===== config.mk =====
export PLATFORM = ihp-sg13g2
export DESIGN_NAME = bcd_serial_alu
export DESIGN_NICKNAME = d
export VERILOG_FILES = /design/src/rtl/bcd_serial_alu.sv
export SDC_FILE = /design/constraint.sdc
export NUM_CORES = 1
export LEC_CHECK = 0
export BUFFER_PORTS_ARGS = -buffer_cell sg13g2_buf_2
export CAP_MARGIN = 25
export CORE_UTILIZATION = 45
export DETAILED_ROUTE_END_ITERATION = 12
export PLACE_DENSITY_LB_ADDON = 0.2
export SLEW_MARGIN = 20
export SYNTH_ARGS = -nofsm -noshare
export SYNTH_HDL_FRONTEND = slang
export SYNTH_SLANG_ARGS = --single-unit

===== constraint.sdc =====
create_clock -name clk -period 3.7 [get_ports clk]
set_clock_uncertainty 0.2 [all_clocks]
set_input_delay 0.74 -clock clk [delete_from_list [all_inputs] [get_ports clk]]
set_output_delay 0.74 -clock clk [all_outputs]
set_load 0.05 [all_outputs]

===== src/rtl/bcd_serial_alu.sv =====
// ============================================================================
// Module   : bcd_serial_alu
// Brief    : Digit-serial packed-BCD adder/subtractor with ten's-complement fixup
// Revision : 1.0  initial release
// ============================================================================
`default_nettype none

module bcd_serial_alu #(
    parameter int NDIGITS = 4
) (
    input  logic                   clk,
    input  logic                   reset,
    input  logic                   start,
    input  logic                   op,
    input  logic [4*NDIGITS-1:0]   a,
    input  logic [4*NDIGITS-1:0]   b,
    output logic                   busy,
    output logic                   done,
    output logic [4*NDIGITS-1:0]   result,
    output logic                   carry_sign,
    output logic                   err
);

    localparam int c_WIDTH = 4 * NDIGITS;
    localparam int c_IDX_W = (NDIGITS > 1) ? $clog2(NDIGITS) : 1;
    localparam logic [c_IDX_W-1:0] c_LAST_IDX = c_IDX_W'(NDIGITS - 1);

    typedef enum logic [1:0] {
        IDLE = 2'd0,
        CALC = 2'd1,
        COMP = 2'd2,
        DONE = 2'd3
    } state_t;

    state_t                r_state;
    logic [c_WIDTH-1:0]    r_a;
    logic [c_WIDTH-1:0]    r_b;
    logic [c_WIDTH-1:0]    r_acc;
    logic                  r_op;
    logic                  r_c;
    logic [c_IDX_W-1:0]    r_idx;

    logic                  w_bad;
    logic [3:0]            w_src;
    logic [3:0]            w_addend;
    logic [4:0]            w_t;
    logic [3:0]            w_dig;
    logic                  w_cout;
    logic [c_WIDTH-1:0]    w_acc_next;
    logic                  w_last;

    always_comb begin
        w_bad = 1'b0;
        for (int i = 0; i < NDIGITS; i++) begin
            if (a[4*i +: 4] > 4'd9 || b[4*i +: 4] > 4'd9) begin
                w_bad = 1'b1;
            end
        end
    end

    // One shared digit adder: CALC adds a_i + b'_i, COMP forms (9 - r_i) + c.
    always_comb begin
        if (r_state == COMP) begin
            w_src    = 4'd9 - r_acc[3:0];
            w_addend = 4'd0;
        end else begin
            w_src    = r_a[3:0];
            w_addend = r_op ? (4'd9 - r_b[3:0]) : r_b[3:0];
        end
        w_t = 5'(w_src) + 5'(w_addend) + 5'(r_c);
        if (w_t > 5'd9) begin
            w_dig  = 4'(w_t - 5'd10);
            w_cout = 1'b1;
        end else begin
            w_dig  = w_t[3:0];
            w_cout = 1'b0;
        end
        w_acc_next = (r_acc >> 4) | (c_WIDTH'(w_dig) << (4 * (NDIGITS - 1)));
        w_last     = (r_idx == c_LAST_IDX);
    end

    always_ff @(posedge clk or posedge reset) begin
        if (reset) begin
            r_state    <= IDLE;
            r_a        <= '0;
            r_b        <= '0;
            r_acc      <= '0;
            r_op       <= 1'b0;
            r_c        <= 1'b0;
            r_idx      <= '0;
            busy       <= 1'b0;
            done       <= 1'b0;
            result     <= '0;
            carry_sign <= 1'b0;
            err        <= 1'b0;
        end else begin
            done <= 1'b0;
            case (r_state)
                IDLE: begin
                    if (start) begin
                        r_a   <= a;
                        r_b   <= b;
                        r_op  <= op;
                        r_c   <= op;
                        r_idx <= '0;
                        r_acc <= '0;
                        busy  <= 1'b1;
                        if (w_bad) begin
                            result     <= '0;
                            carry_sign <= 1'b0;
                            err        <= 1'b1;
                            r_state    <= DONE;
                        end else begin
                            r_state <= CALC;
                        end
                    end
                end
                CALC: begin
                    r_a   <= r_a >> 4;
                    r_b   <= r_b >> 4;
                    r_acc <= w_acc_next;
                    r_c   <= w_cout;
                    r_idx <= r_idx + 1'b1;
                    if (w_last) begin
                        r_idx <= '0;
                        // Subtract without final carry means A<B: negate the wrapped result.
                        if (r_op && !w_cout) begin
                            r_c     <= 1'b1;
                            r_state <= COMP;
                        end else begin
                            result     <= w_acc_next;
                            carry_sign <= r_op ? 1'b0 : w_cout;
                            err        <= 1'b0;
                            r_state    <= DONE;
                        end
                    end
                end
                COMP: begin
                    r_acc <= w_acc_next;
                    r_c   <= w_cout;
                    r_idx <= r_idx + 1'b1;
                    if (w_last) begin
                        r_idx      <= '0;
                        result     <= w_acc_next;
                        carry_sign <= 1'b1;
                        err        <= 1'b0;
                        r_state    <= DONE;
                    end
                end
                DONE: begin
                    done    <= 1'b1;
                    busy    <= 1'b0;
                    r_state <= IDLE;
                end
                default: begin
                    busy    <= 1'b0;
                    r_state <= IDLE;
                end
            endcase
        end
    end

endmodule

`default_nettype wire


# ---- Yosys cells after proc, flatten, opt, wreduce, memory -nomap -nowiden
# Index checks and enable logic that the tools add are counted.
dict set report totals {
  ff_bits 74
  latch_bits 0
  ramBits 0
  mem_bits_ro 0
  inputBits 36
  word_cells 106
  memories 0
}
dict set report classes {
  n_addsub 6
  mul 0
  div 0
  order_cmp 9
  n_eq_ne 9
  shift 0
  n_mux 50
  bitwise_logic 1
  reduce_logical 19
}
# cell count
set op_table {}
lappend op_table {{two-way mux 16 bit} 8}
lappend op_table {{one-hot mux 16 bit (2 select lines)} 3}
lappend op_table {{one-hot mux 16 bit (3 select lines)} 1}
lappend op_table {{> comparator 4 bit, second input constant} 8}
lappend op_table {{two-way mux 1 bit} 22}
lappend op_table {{two-way mux 4 bit} 4}
lappend op_table {{bitwise OR 12 x 16 -> 16 bit} 1}
lappend op_table {{two-way mux 2 bit} 6}
lappend op_table {{!= test 2 bit, second input constant} 5}
lappend op_table {{AND reduction 2 bit} 5}
lappend op_table {{one-hot mux 1 bit (3 select lines)} 3}
lappend op_table {{one-hot mux 2 bit (4 select lines)} 1}
lappend op_table {{subtractor 4 bit, first input constant} 2}
lappend op_table {{equality test 2 bit, second input constant} 3}
lappend op_table {{AND reduction 6 bit} 1}
lappend op_table {{nonzero test 2 bit} 3}
lappend op_table {{adder 4 x 4 -> 5 bit} 1}
lappend op_table {{adder 5 x 1 -> 5 bit} 1}
lappend op_table {{> comparator 5 x 4 -> 1 bit, second input constant} 1}
lappend op_table {{logical OR 1 bit} 4}
lappend op_table {{one-hot mux 2 bit (2 select lines)} 1}
lappend op_table {{subtractor 4 bit, second input constant} 1}
lappend op_table {{AND reduction 3 bit} 1}
lappend op_table {{nonzero test 3 bit} 1}
lappend op_table {{7 further kinds} 7}

# ---- Depth between registers and ports, before layout
# Gate-level depths: netlist of the first run.
dict set report logic_depth {
  ltp_word 12
  ltp_mapped 11
  mapped_depth_nobuf 8
}

# ---- Least setup slack after synthesis of the first run
# No wires, ideal clock.
dict set report synth_timing {
  path_type {register to register}
  startpoint {reg r_op}
  endpoint {reg result[15]}
  setup_time_ps 120
  arrival_ps 1717
  t_required_ps 3380
  setup_slack_ps 1663
  path_stages_with_launch 11
  n_path_buf 3
  period_less_slack_ps 2037
  cell_sequence {dfrbpq_1 > buf_8 > xnor2_1 > a221oi_1 > a21o_1 > buf_4 > or4_1 > a221oi_1 > a21oi_2 > buf_8 > mux2_1}
}
dict set report synth_between {
  elab_chain_cells 10
}
# element line_no
set synth_rtl {}
lappend synth_rtl {{start: declaration} 39} ;# logic r_op;
lappend synth_rtl {{start signal: assignment} 103} ;# r_op <= op;
lappend synth_rtl {{two-way mux 4 bit} 68} ;# w_addend = r_op ? (4'd9 - r_b[3:0]) : r_b[3:0];
lappend synth_rtl {{two-way mux 4 bit} 63} ;# if (r_state == COMP) begin
lappend synth_rtl {{adder 4 x 4 -> 5 bit} 70} ;# w_t = 5'(w_src) + 5'(w_addend) + 5'(r_c);
lappend synth_rtl {{adder 5 x 1 -> 5 bit} 70}
lappend synth_rtl {{subtractor 4 bit / > comparator 5 x 4 -> 1 bit (equally long branches)} {72, 71}}
lappend synth_rtl {{two-way mux 4 bit / two-way mux 1 bit (equally long branches)} 71} ;# if (w_t > 5'd9) begin
lappend synth_rtl {{bitwise OR 12 x 16 -> 16 bit / zero test 1 bit (equally long branches)} {78, 127}}
lappend synth_rtl {{two-way mux 16 bit / logical AND 1 bit (equally long branches)} 127} ;# if (r_op && !w_cout) begin
lappend synth_rtl {{two-way mux 16 bit / != test 2 bit (equally long branches)} n/a}
lappend synth_rtl {{one-hot mux 16 bit (3 select lines) / AND reduction 6 bit (equally long branches)} n/a}
lappend synth_rtl {{end signal: assignment} 131} ;# result <= w_acc_next;
lappend synth_rtl {{end signal: assignment} 144} ;# result <= w_acc_next;
lappend synth_rtl {{end: declaration} 19} ;# output logic [4*NDIGITS-1:0] result,
# Parallel ways exist; a longest one is shown, timed or not. The select of a mux whose other input is x is not followed.
# A chain may end at the register's enable or synchronous reset.

# ---- Worst setup path in the final report of the first run
dict set report layout_timing {
  startpoint {reg r_state[0]}
  endpoint {reg result[1]}
}
dict set report layout_between {
  elab_chain_cells 10
}
# element line_no
set layout_rtl {}
lappend layout_rtl {{start: declaration} 35} ;# state_t r_state;
lappend layout_rtl {{start signal: assignment} 84} ;# r_state <= IDLE;
lappend layout_rtl {{start signal: assignment} 112} ;# r_state <= DONE;
lappend layout_rtl {{start signal: assignment} 114} ;# r_state <= CALC;
lappend layout_rtl {{equality test 2 bit} {63, 98}}
lappend layout_rtl {{two-way mux 4 bit} 63}
lappend layout_rtl {{adder 4 x 4 -> 5 bit} 70}
lappend layout_rtl {{adder 5 x 1 -> 5 bit} 70}
lappend layout_rtl {{> comparator 5 x 4 -> 1 bit} 71}
lappend layout_rtl {{two-way mux 1 bit} 71}
lappend layout_rtl {{zero test 1 bit} 127}
lappend layout_rtl {{logical AND 1 bit} 127}
lappend layout_rtl {{!= test 2 bit (no line)} n/a}
lappend layout_rtl {{AND reduction 6 bit (no line)} n/a}
# Parallel ways exist; a longest one is shown, timed or not.

==> results of run 1 <==
==> sequential cells by signal (all words and copies together) (netlist names), 2 cells and up <==
name     cells
result      16
r_b         16
r_idx        2
r_a         16
r_acc       16
r_state      2
==> power by group through the flow <==
stage / sequential (mW) / combinational (mW) / clock [mW]
floorplan: 1.81 / 1.06 / 0
global placement: 1.72 / 1.44 / 0
detailed placement: 1.73 / 1.47 / 0
CTS: 1.72 / 1.48 / 0.559
global route: 1.75 / 1.65 / 0.593
finish: 1.71 / 1.48 / 0.545
==> worst paths after layout <==
| check | startpoint | end | slack, ns | cells after the start |
|---|---|---|---|---|
| max in group asynchronous | reset | r_acc[15] | 2.01 | 5 |
| max reg2reg | r_state[0] | result[1] | 1.05 | 10 |
| max | r_state[0] | result[1] | 1.05 | 10 |
| min | r_a[10] | r_a[10] | 0.08 | 2 |
| min reg2reg | r_a[10] | r_a[10] | 0.08 | 2 |
| min in group asynchronous | reset | r_state[1] | 0.59 | 2 |
==> layout by cell type (no fill, tap or decap), types with 2 or more instances in the layout <==
| master | netlist | layout |
|---|---|---|
| sg13g2_buf_2 | 1 | 55 |
| sg13g2_dfrbpq_1 | 74 | 74 |
| sg13g2_nand2_1 | 42 | 42 |
| sg13g2_a22oi_1 | 10 | 10 |
| sg13g2_mux2_2 | 8 | 8 |
| sg13g2_a21o_1 | 9 | 9 |
| sg13g2_xnor2_1 | 5 | 5 |
| sg13g2_buf_8 | 2 | 16 |
| sg13g2_nand3_1 | 4 | 4 |
| sg13g2_and3_1 | 3 | 3 |
| sg13g2_or2_1 | 6 | 6 |
| sg13g2_o21ai_1 | 47 | 47 |
| sg13g2_nor2_1 | 17 | 17 |
| sg13g2_buf_1 | 16 | 38 |
| sg13g2_a21oi_1 | 50 | 50 |
| sg13g2_mux2_1 | 18 | 18 |
| sg13g2_nand2b_1 | 7 | 7 |
| sg13g2_xor2_1 | 3 | 3 |
| sg13g2_nor3_1 | 6 | 6 |
| sg13g2_inv_1 | 29 | 35 |
| sg13g2_nor4_1 | 2 | 2 |
| sg13g2_and2_1 | 40 | 40 |
| sg13g2_a221oi_1 | 7 | 7 |
==> logic make-up after synthesis <==
kind of cell / Yosys count / share of synthesized area (%)
DFF: 74 / 52.3
muxes: 26 / 7.02
xor gates and xnor gates: 8 / 1.68
AOI/OAI and AO/OA: 124 / 17.6
buffers and inverters: 50 / 5.19
and+or+nand+nor: 132 / 16.2
==> cell type report <==
class	instances	area, sq um
Sequential cell	74	3630
Multi-Input combinational cell	290	2940
Clock inverter	6	32.7
Fill cell	862	7000
Clock buffer	17	392
Timing Repair Buffer	93	775
Inverter	29	158
==> metal layers <==
metal,GRT usage [%],up-vias
Metal1,-,1671
Metal2,17.2,1403
Metal3,11.0,64
Metal4,0.0888,0
Metal5,0,-
==> critical path, stage by stage (launching register included) <==
cell	delay, ns
sg13g2_dfrbpq_1	0.21
sg13g2_nand2b_1	0.13
sg13g2_buf_1	0.17
sg13g2_mux2_1	0.26
sg13g2_nand2b_1	0.13
sg13g2_or4_1	0.25
sg13g2_a221oi_1	0.39
sg13g2_a21oi_2	0.19
sg13g2_buf_1	0.20
sg13g2_buf_1	0.21
sg13g2_mux2_2	0.18
==> per-stage QoR <==
step           cell area [sq um]  instances
2_1_floorplan               6930        414
3_3_place_gp                7500        486
3_5_place_dp                7500        486
4_1_cts                     7930        509
5_1_grt                     7930        509
6_report                    7930        509
==> metrics.log, run 1 <==
[metrics] number of sinks on the clock net: 74
[metrics] post-route fraction of the period consumed by the critical path: 71.6%
[metrics] largest cells by area after synthesis: sg13g2_dfrbpq_1, sg13g2_a21oi_1, sg13g2_o21ai_1, sg13g2_and2_1, sg13g2_mux2_1
[metrics] number of cell rows: 32
[metrics] Internal Pwr Total: about 2.5 mW
[metrics] Worst Setup Path Type: flop to flop
[metrics] H-tree levels: 4
[metrics] required time at the worst-slack endpoint: between 3 and 4 ns
[metrics] cell with the most instances after synthesis: sg13g2_dfrbpq_1
[metrics] Metal2 wire length: around 6.4 mm
[metrics] detailed-route wire length per cell: around 24 microns
[metrics] largest fanout of any net on the critical path: 8
[metrics] setup bufs post-CTS: 0
[metrics] final weighted congestion in routability-driven placement: between 0.4 and 0.5
[metrics] register bit count reported by yosys: 74
[metrics] number of nets with antenna violations after detailed routing: 0
[metrics] vias after detailed routing: ~3100
[metrics] diode insertion count for antenna repair: 0
[metrics] Yosys top cell area share: between 50% and 60%
[metrics] IR drop worst, VDD: about 0.0051 V
[metrics] least setup slack across all paths after layout: 1.05 ns
[metrics] number of max-cap violations: 0
[metrics] FMAX: approximately 380 MHz
[metrics] die area: 25300 sq um
[metrics] proportion of power drawn by flip-flops and latches: approximately 46%
[metrics] leading post-synthesis cells by instance count: sg13g2_dfrbpq_1, sg13g2_a21oi_1, sg13g2_o21ai_1, sg13g2_nand2_1, sg13g2_and2_1
[metrics] number of endpoints with negative hold slack in the final report: 0
[metrics] unrepaired setup endpoints after global routing: no
[metrics] Inserted Clock Buffers: 17
[metrics] combined area of all synthesized cells: between 6000 and 7000 sq um
[metrics] max_slew headroom: 82.8%
[metrics] CORE AREA: ~15000 sq um
[metrics] final total negative setup slack: 0 ns
[metrics] clock tree from TritonCTS: built
[metrics] via count of the first global-routing pass: roughly 3300
[metrics] sequential fraction of the synthesis area: ~52%
[metrics] number of nets in the layout: 541
[metrics] run status: finished with violations
[metrics] Vert. Die Dim: 159 microns
[metrics] count of warnings emitted by yosys: 1
[metrics] violated checks: max-fanout violations
[metrics] Min-Delay Path Class: flop to flop
[metrics] highest layer used for signal routing: Metal4
[metrics] layout cell share with drive strength beyond 1: 15.9%
[metrics] combinational group share of total power: between 30% and 40%
[metrics] pins over their fanout limit: 1
[metrics] Period minus WS final: 2.65 ns
[metrics] portion of total power attributed to the clock network: between 10% and 20%
[metrics] switching share of power: 32.4%
[metrics] starting density of the core: a little under half
[metrics] global-route wire length before repair: roughly 20 mm
[metrics] detailed-route vias per instance: about 6.2
[metrics] TAP cells: 0
[metrics] Post-synth top flop: sg13g2_dfrbpq_1
[metrics] total routing usage reported by global routing: approximately 6.9%
[metrics] arrival time at the worst endpoint: 2.67 ns
[metrics] final setup violation count: 0
[metrics] number of remaining DRC errors: 0
[metrics] gate count of the mapped netlist: 414
[metrics] number of slew-limit violations in the final report: 0
[metrics] count of hold buffers inserted by post-cts repair: 0
[metrics] kind of end point of the critical path: flop
[metrics] Overall Power: ~3.7 mW
[metrics] largest net degree at the start of global routing: 17
[metrics] Clk pin slew, worst setup/hold paths: roughly 0.030 ns
[metrics] cts repair resizes: 0
[metrics] length of routed Metal4 wiring: approximately 320 microns
[metrics] IO Count: between 50 and 60
[metrics] Worst Max-Slew Pin Slew: ~0.43 ns
[metrics] maximum root-to-sink buffer count: 2
[metrics] Clock Latency Late Sink: 0.34 ns
[metrics] Detail Route Metal3 WL: ~5.5 mm
[metrics] root buffer selected by CTS: sg13g2_buf_4
[metrics] Switch Pwr: ~1.2 mW
[metrics] type of element launching the critical path: flop
[metrics] leakage power summed over all cells: roughly 480 nW
[metrics] number of distinct library cell variants in the gate-level netlist after synthesis: 30
[metrics] dominant cell type by area after synthesis: sg13g2_dfrbpq_1
[metrics] cell area power density: roughly 470 nW/um^2
[metrics] count of buffers from port buffering: 55
[metrics] drt first pass iters: 4
[metrics] mean instance size in the synthesized netlist: between 15 and 20 sq um
[metrics] placement-stage worst setup slack: 1.05 ns
[metrics] total routed wirelength: 12.2 mm
[metrics] final HPWL from detailed placement: approximately 9.6 mm
[metrics] area overhead of the layout relative to synthesis: 14.4%
[metrics] synthesized net count: 450
[metrics] number of antenna violations at the first check in global routing: 0
[metrics] Horiz. Die Dim: roughly 160 microns
[metrics] First DRT Iteration DRCs: about 180
[metrics] Hold WS: about 0.08 ns
[metrics] final global-route overflow total: 0
[metrics] final cell utilization of the core: about 53%
Note: power is estimated with default switching activity, not from simulation.
==> inputs of run 2 (changes only) <==
clock period = 2.33 ns   (was 3.7 ns; I/O delays follow)
==> run 2 against run 1 <==
  * The run still ends with max-fanout violations unresolved
  * Via count is 0.99% higher
  * Combinational power is 61% higher
  * First-iteration DRC count is 15% lower
  * Cell count is 1.6% higher
  * Critical path depth stayed put
  * Die area stayed put
  * Largest cell class unchanged
  * Largest power group unchanged
==> metrics.log, run 2 (synthesis gave the netlist of run 1 again) <==
[metrics] run status: finished with violations
[metrics] violated checks: max-fanout violations
[metrics] final weighted congestion in routability-driven placement: between 0.4 and 0.5
[metrics] cell area power density: between 700 and 800 nW/um^2
[metrics] layout cell share with drive strength beyond 1: about 17%
[metrics] number of remaining DRC errors: 0
[metrics] total routing usage reported by global routing: just over 7%
[metrics] setup bufs post-CTS: 0
[metrics] detailed-route vias per instance: 6.13
[metrics] Worst Setup Path Type: flop to flop
[metrics] root buffer selected by CTS: sg13g2_buf_4
[metrics] total of fill cells in the finished design: around 860
[metrics] required time at the worst-slack endpoint: about 2.4 ns
[metrics] kind of end point of the critical path: flop
[metrics] final setup violation count: 0
[metrics] Clk pin slew, worst setup/hold paths: ~0.030 ns
[metrics] final global-route overflow total: 0
[metrics] type of element launching the critical path: flop
[metrics] Overall Power: between 5 and 6 mW
[metrics] TAP cells: 0
[metrics] Layout Cells excl Fill: approximately 520
[metrics] number of nets in the layout: 549
[metrics] max_slew headroom: 80.7%
[metrics] final total negative setup slack: 0 ns
[metrics] unrepaired setup endpoints after global routing: no
[metrics] Inserted Clock Buffers: 17
[metrics] post-placement cell count: between 400 and 500
[metrics] maximum root-to-sink buffer count: 2
[metrics] number of nets with antenna violations after detailed routing: 0
[metrics] FMAX: 466 MHz
[metrics] number of antenna violations at the first check in global routing: 0
[metrics] delay of the slowest critical-path stage: 0.25 ns
[metrics] count of hold buffers inserted by post-cts repair: 0
[metrics] H-tree levels: 4
[metrics] starting density of the core: between 40% and 50%
[metrics] Clock Latency Late Sink: between 0.3 and 0.4 ns
[metrics] global-route wire length before repair: ~21 mm
[metrics] vias after detailed routing: 3169
[metrics] arrival time at the worst endpoint: between 2 and 2.5 ns
[metrics] CP cell instances: buf_1, and2_1, mux2_1, nand2b_1, a221oi_1, or2_1, a221oi_1, a21oi_2, buf_2, mux2_2
[metrics] leading cell types in the layout, fill and taps excluded: sg13g2_dfrbpq_1, sg13g2_buf_2, sg13g2_a21oi_1
[metrics] drt first pass iters: 4
[metrics] pins over their fanout limit: 1
[metrics] commonest non-fill, non-tap cell in the layout: sg13g2_dfrbpq_1
[metrics] area overhead of the layout relative to synthesis: 15.5%
[metrics] cts repair resizes: 0
[metrics] detailed-route wire length per cell: ~25 microns
[metrics] final HPWL from detailed placement: between 10 and 15 mm
[metrics] leakage power summed over all cells: about 470 nW
[metrics] clock tree from TritonCTS: built
[metrics] number of slew-limit violations in the final report: 0
[metrics] slowest stage cell on the critical path: sg13g2_dfrbpq_1
[metrics] post-route fraction of the period consumed by the critical path: ~92%
[metrics] diode insertion count for antenna repair: 0
[metrics] number of sinks on the clock net: between 70 and 80
[metrics] total routed wirelength: 12.7 mm
[metrics] Worst Max-Slew Pin Slew: 0.483 ns
[metrics] count of buffers from port buffering: 55
[metrics] cell repeated most along the worst path: sg13g2_a221oi_1
[metrics] largest net degree at the start of global routing: 17
[metrics] First DRT Iteration DRCs: 150
[metrics] IO Count: 56
[metrics] IR drop worst, VDD: 0.00936 V
[metrics] via count of the first global-routing pass: between 3000 and 4000
[metrics] number of endpoints with negative hold slack in the final report: 0
[metrics] largest fanout of any net on the critical path: 8
[metrics] number of cell rows: 32
[metrics] Horiz. Die Dim: roughly 160 microns
[metrics] Vert. Die Dim: between 150 and 200 microns
[metrics] number of max-cap violations: 0
[metrics] Period minus WS final: 2.15 ns
[metrics] die area: about 25000 sq um
[metrics] CORE AREA: 14900 sq um
[metrics] Min-Delay Path Class: flop to flop
-- run 2: changes by cell type in the layout (fill, tap and decap cells not counted), sizes merged --
cell  delta
buf      +8
-- run 2: final timing paths --
check,from,end,slack [ns],depth (start not counted)
max in group asynchronous,reset,r_acc[15],1.18,4
max reg2reg,r_op,result[11],0.18,10
min reg2reg,r_b[7],r_b[7],0.08,2
max,r_op,result[11],0.18,10
min,r_b[7],r_b[7],0.08,2
min in group asynchronous,reset,result[8],0.29,2
-- run 2: area by class of cell --
type | instances | area, sq um | share of cell area (%)
clock inverter | 6 | 32.7 | 0.408
timing repair buffer | 101 | 849 | 10.6
inverter | 29 | 158 | 1.97
multi-input combinational | 290 | 2940 | 36.8
sequential | 74 | 3630 | 45.3
clock buffer | 17 | 392 | 4.90
-- run 2: metrics by stage --
| stage | setup slack (ns) | area (sq um) | utilization [%] | hold slack (ns) |
|---|---|---|---|---|
| after floorplan | 0.168 | 6930 | - | 0.0616 |
| after global placement | 0.195 | 7570 | 50.7 | 0.0694 |
| after detailed placement | 0.124 | 7570 | 50.7 | 0.0756 |
| after CTS | 0.119 | 8000 | 53.6 | 0.0846 |
| after global routing | 0.0509 | 8000 | 53.6 | 0.0852 |
| final | 0.183 | 8000 | 53.6 | 0.0810 |
-- run 2: worst max-delay path: cells and delay by family (launching register included) --
family / cells / cell delay, ns
AO/OA/AOI/OAI: 3 / 0.46
AND/OR/NAND/NOR: 3 / 0.43
multiplexers: 2 / 0.40
buffers and inverters: 2 / 0.31
flip-flops: 1 / 0.25
-- run 2: power by group --
group	switching (mW)	internal [mW]	total, mW
logic	1.39	0.999	2.39
registers	0.219	2.51	2.73
clock network	0.340	0.525	0.865
-- run 2: routing by layer --
metal / GRT usage, % / share of wire, % / wire, microns / vias up
Metal2: 18.0 / 54 / 6930 / 1441
Metal3: 11.1 / 44 / 5610 / 47
Metal4: 0 / 1.5 / 197 / 0
Metal1: - / - / - / 1681
Metal5: 0 / 0 / 0 / -
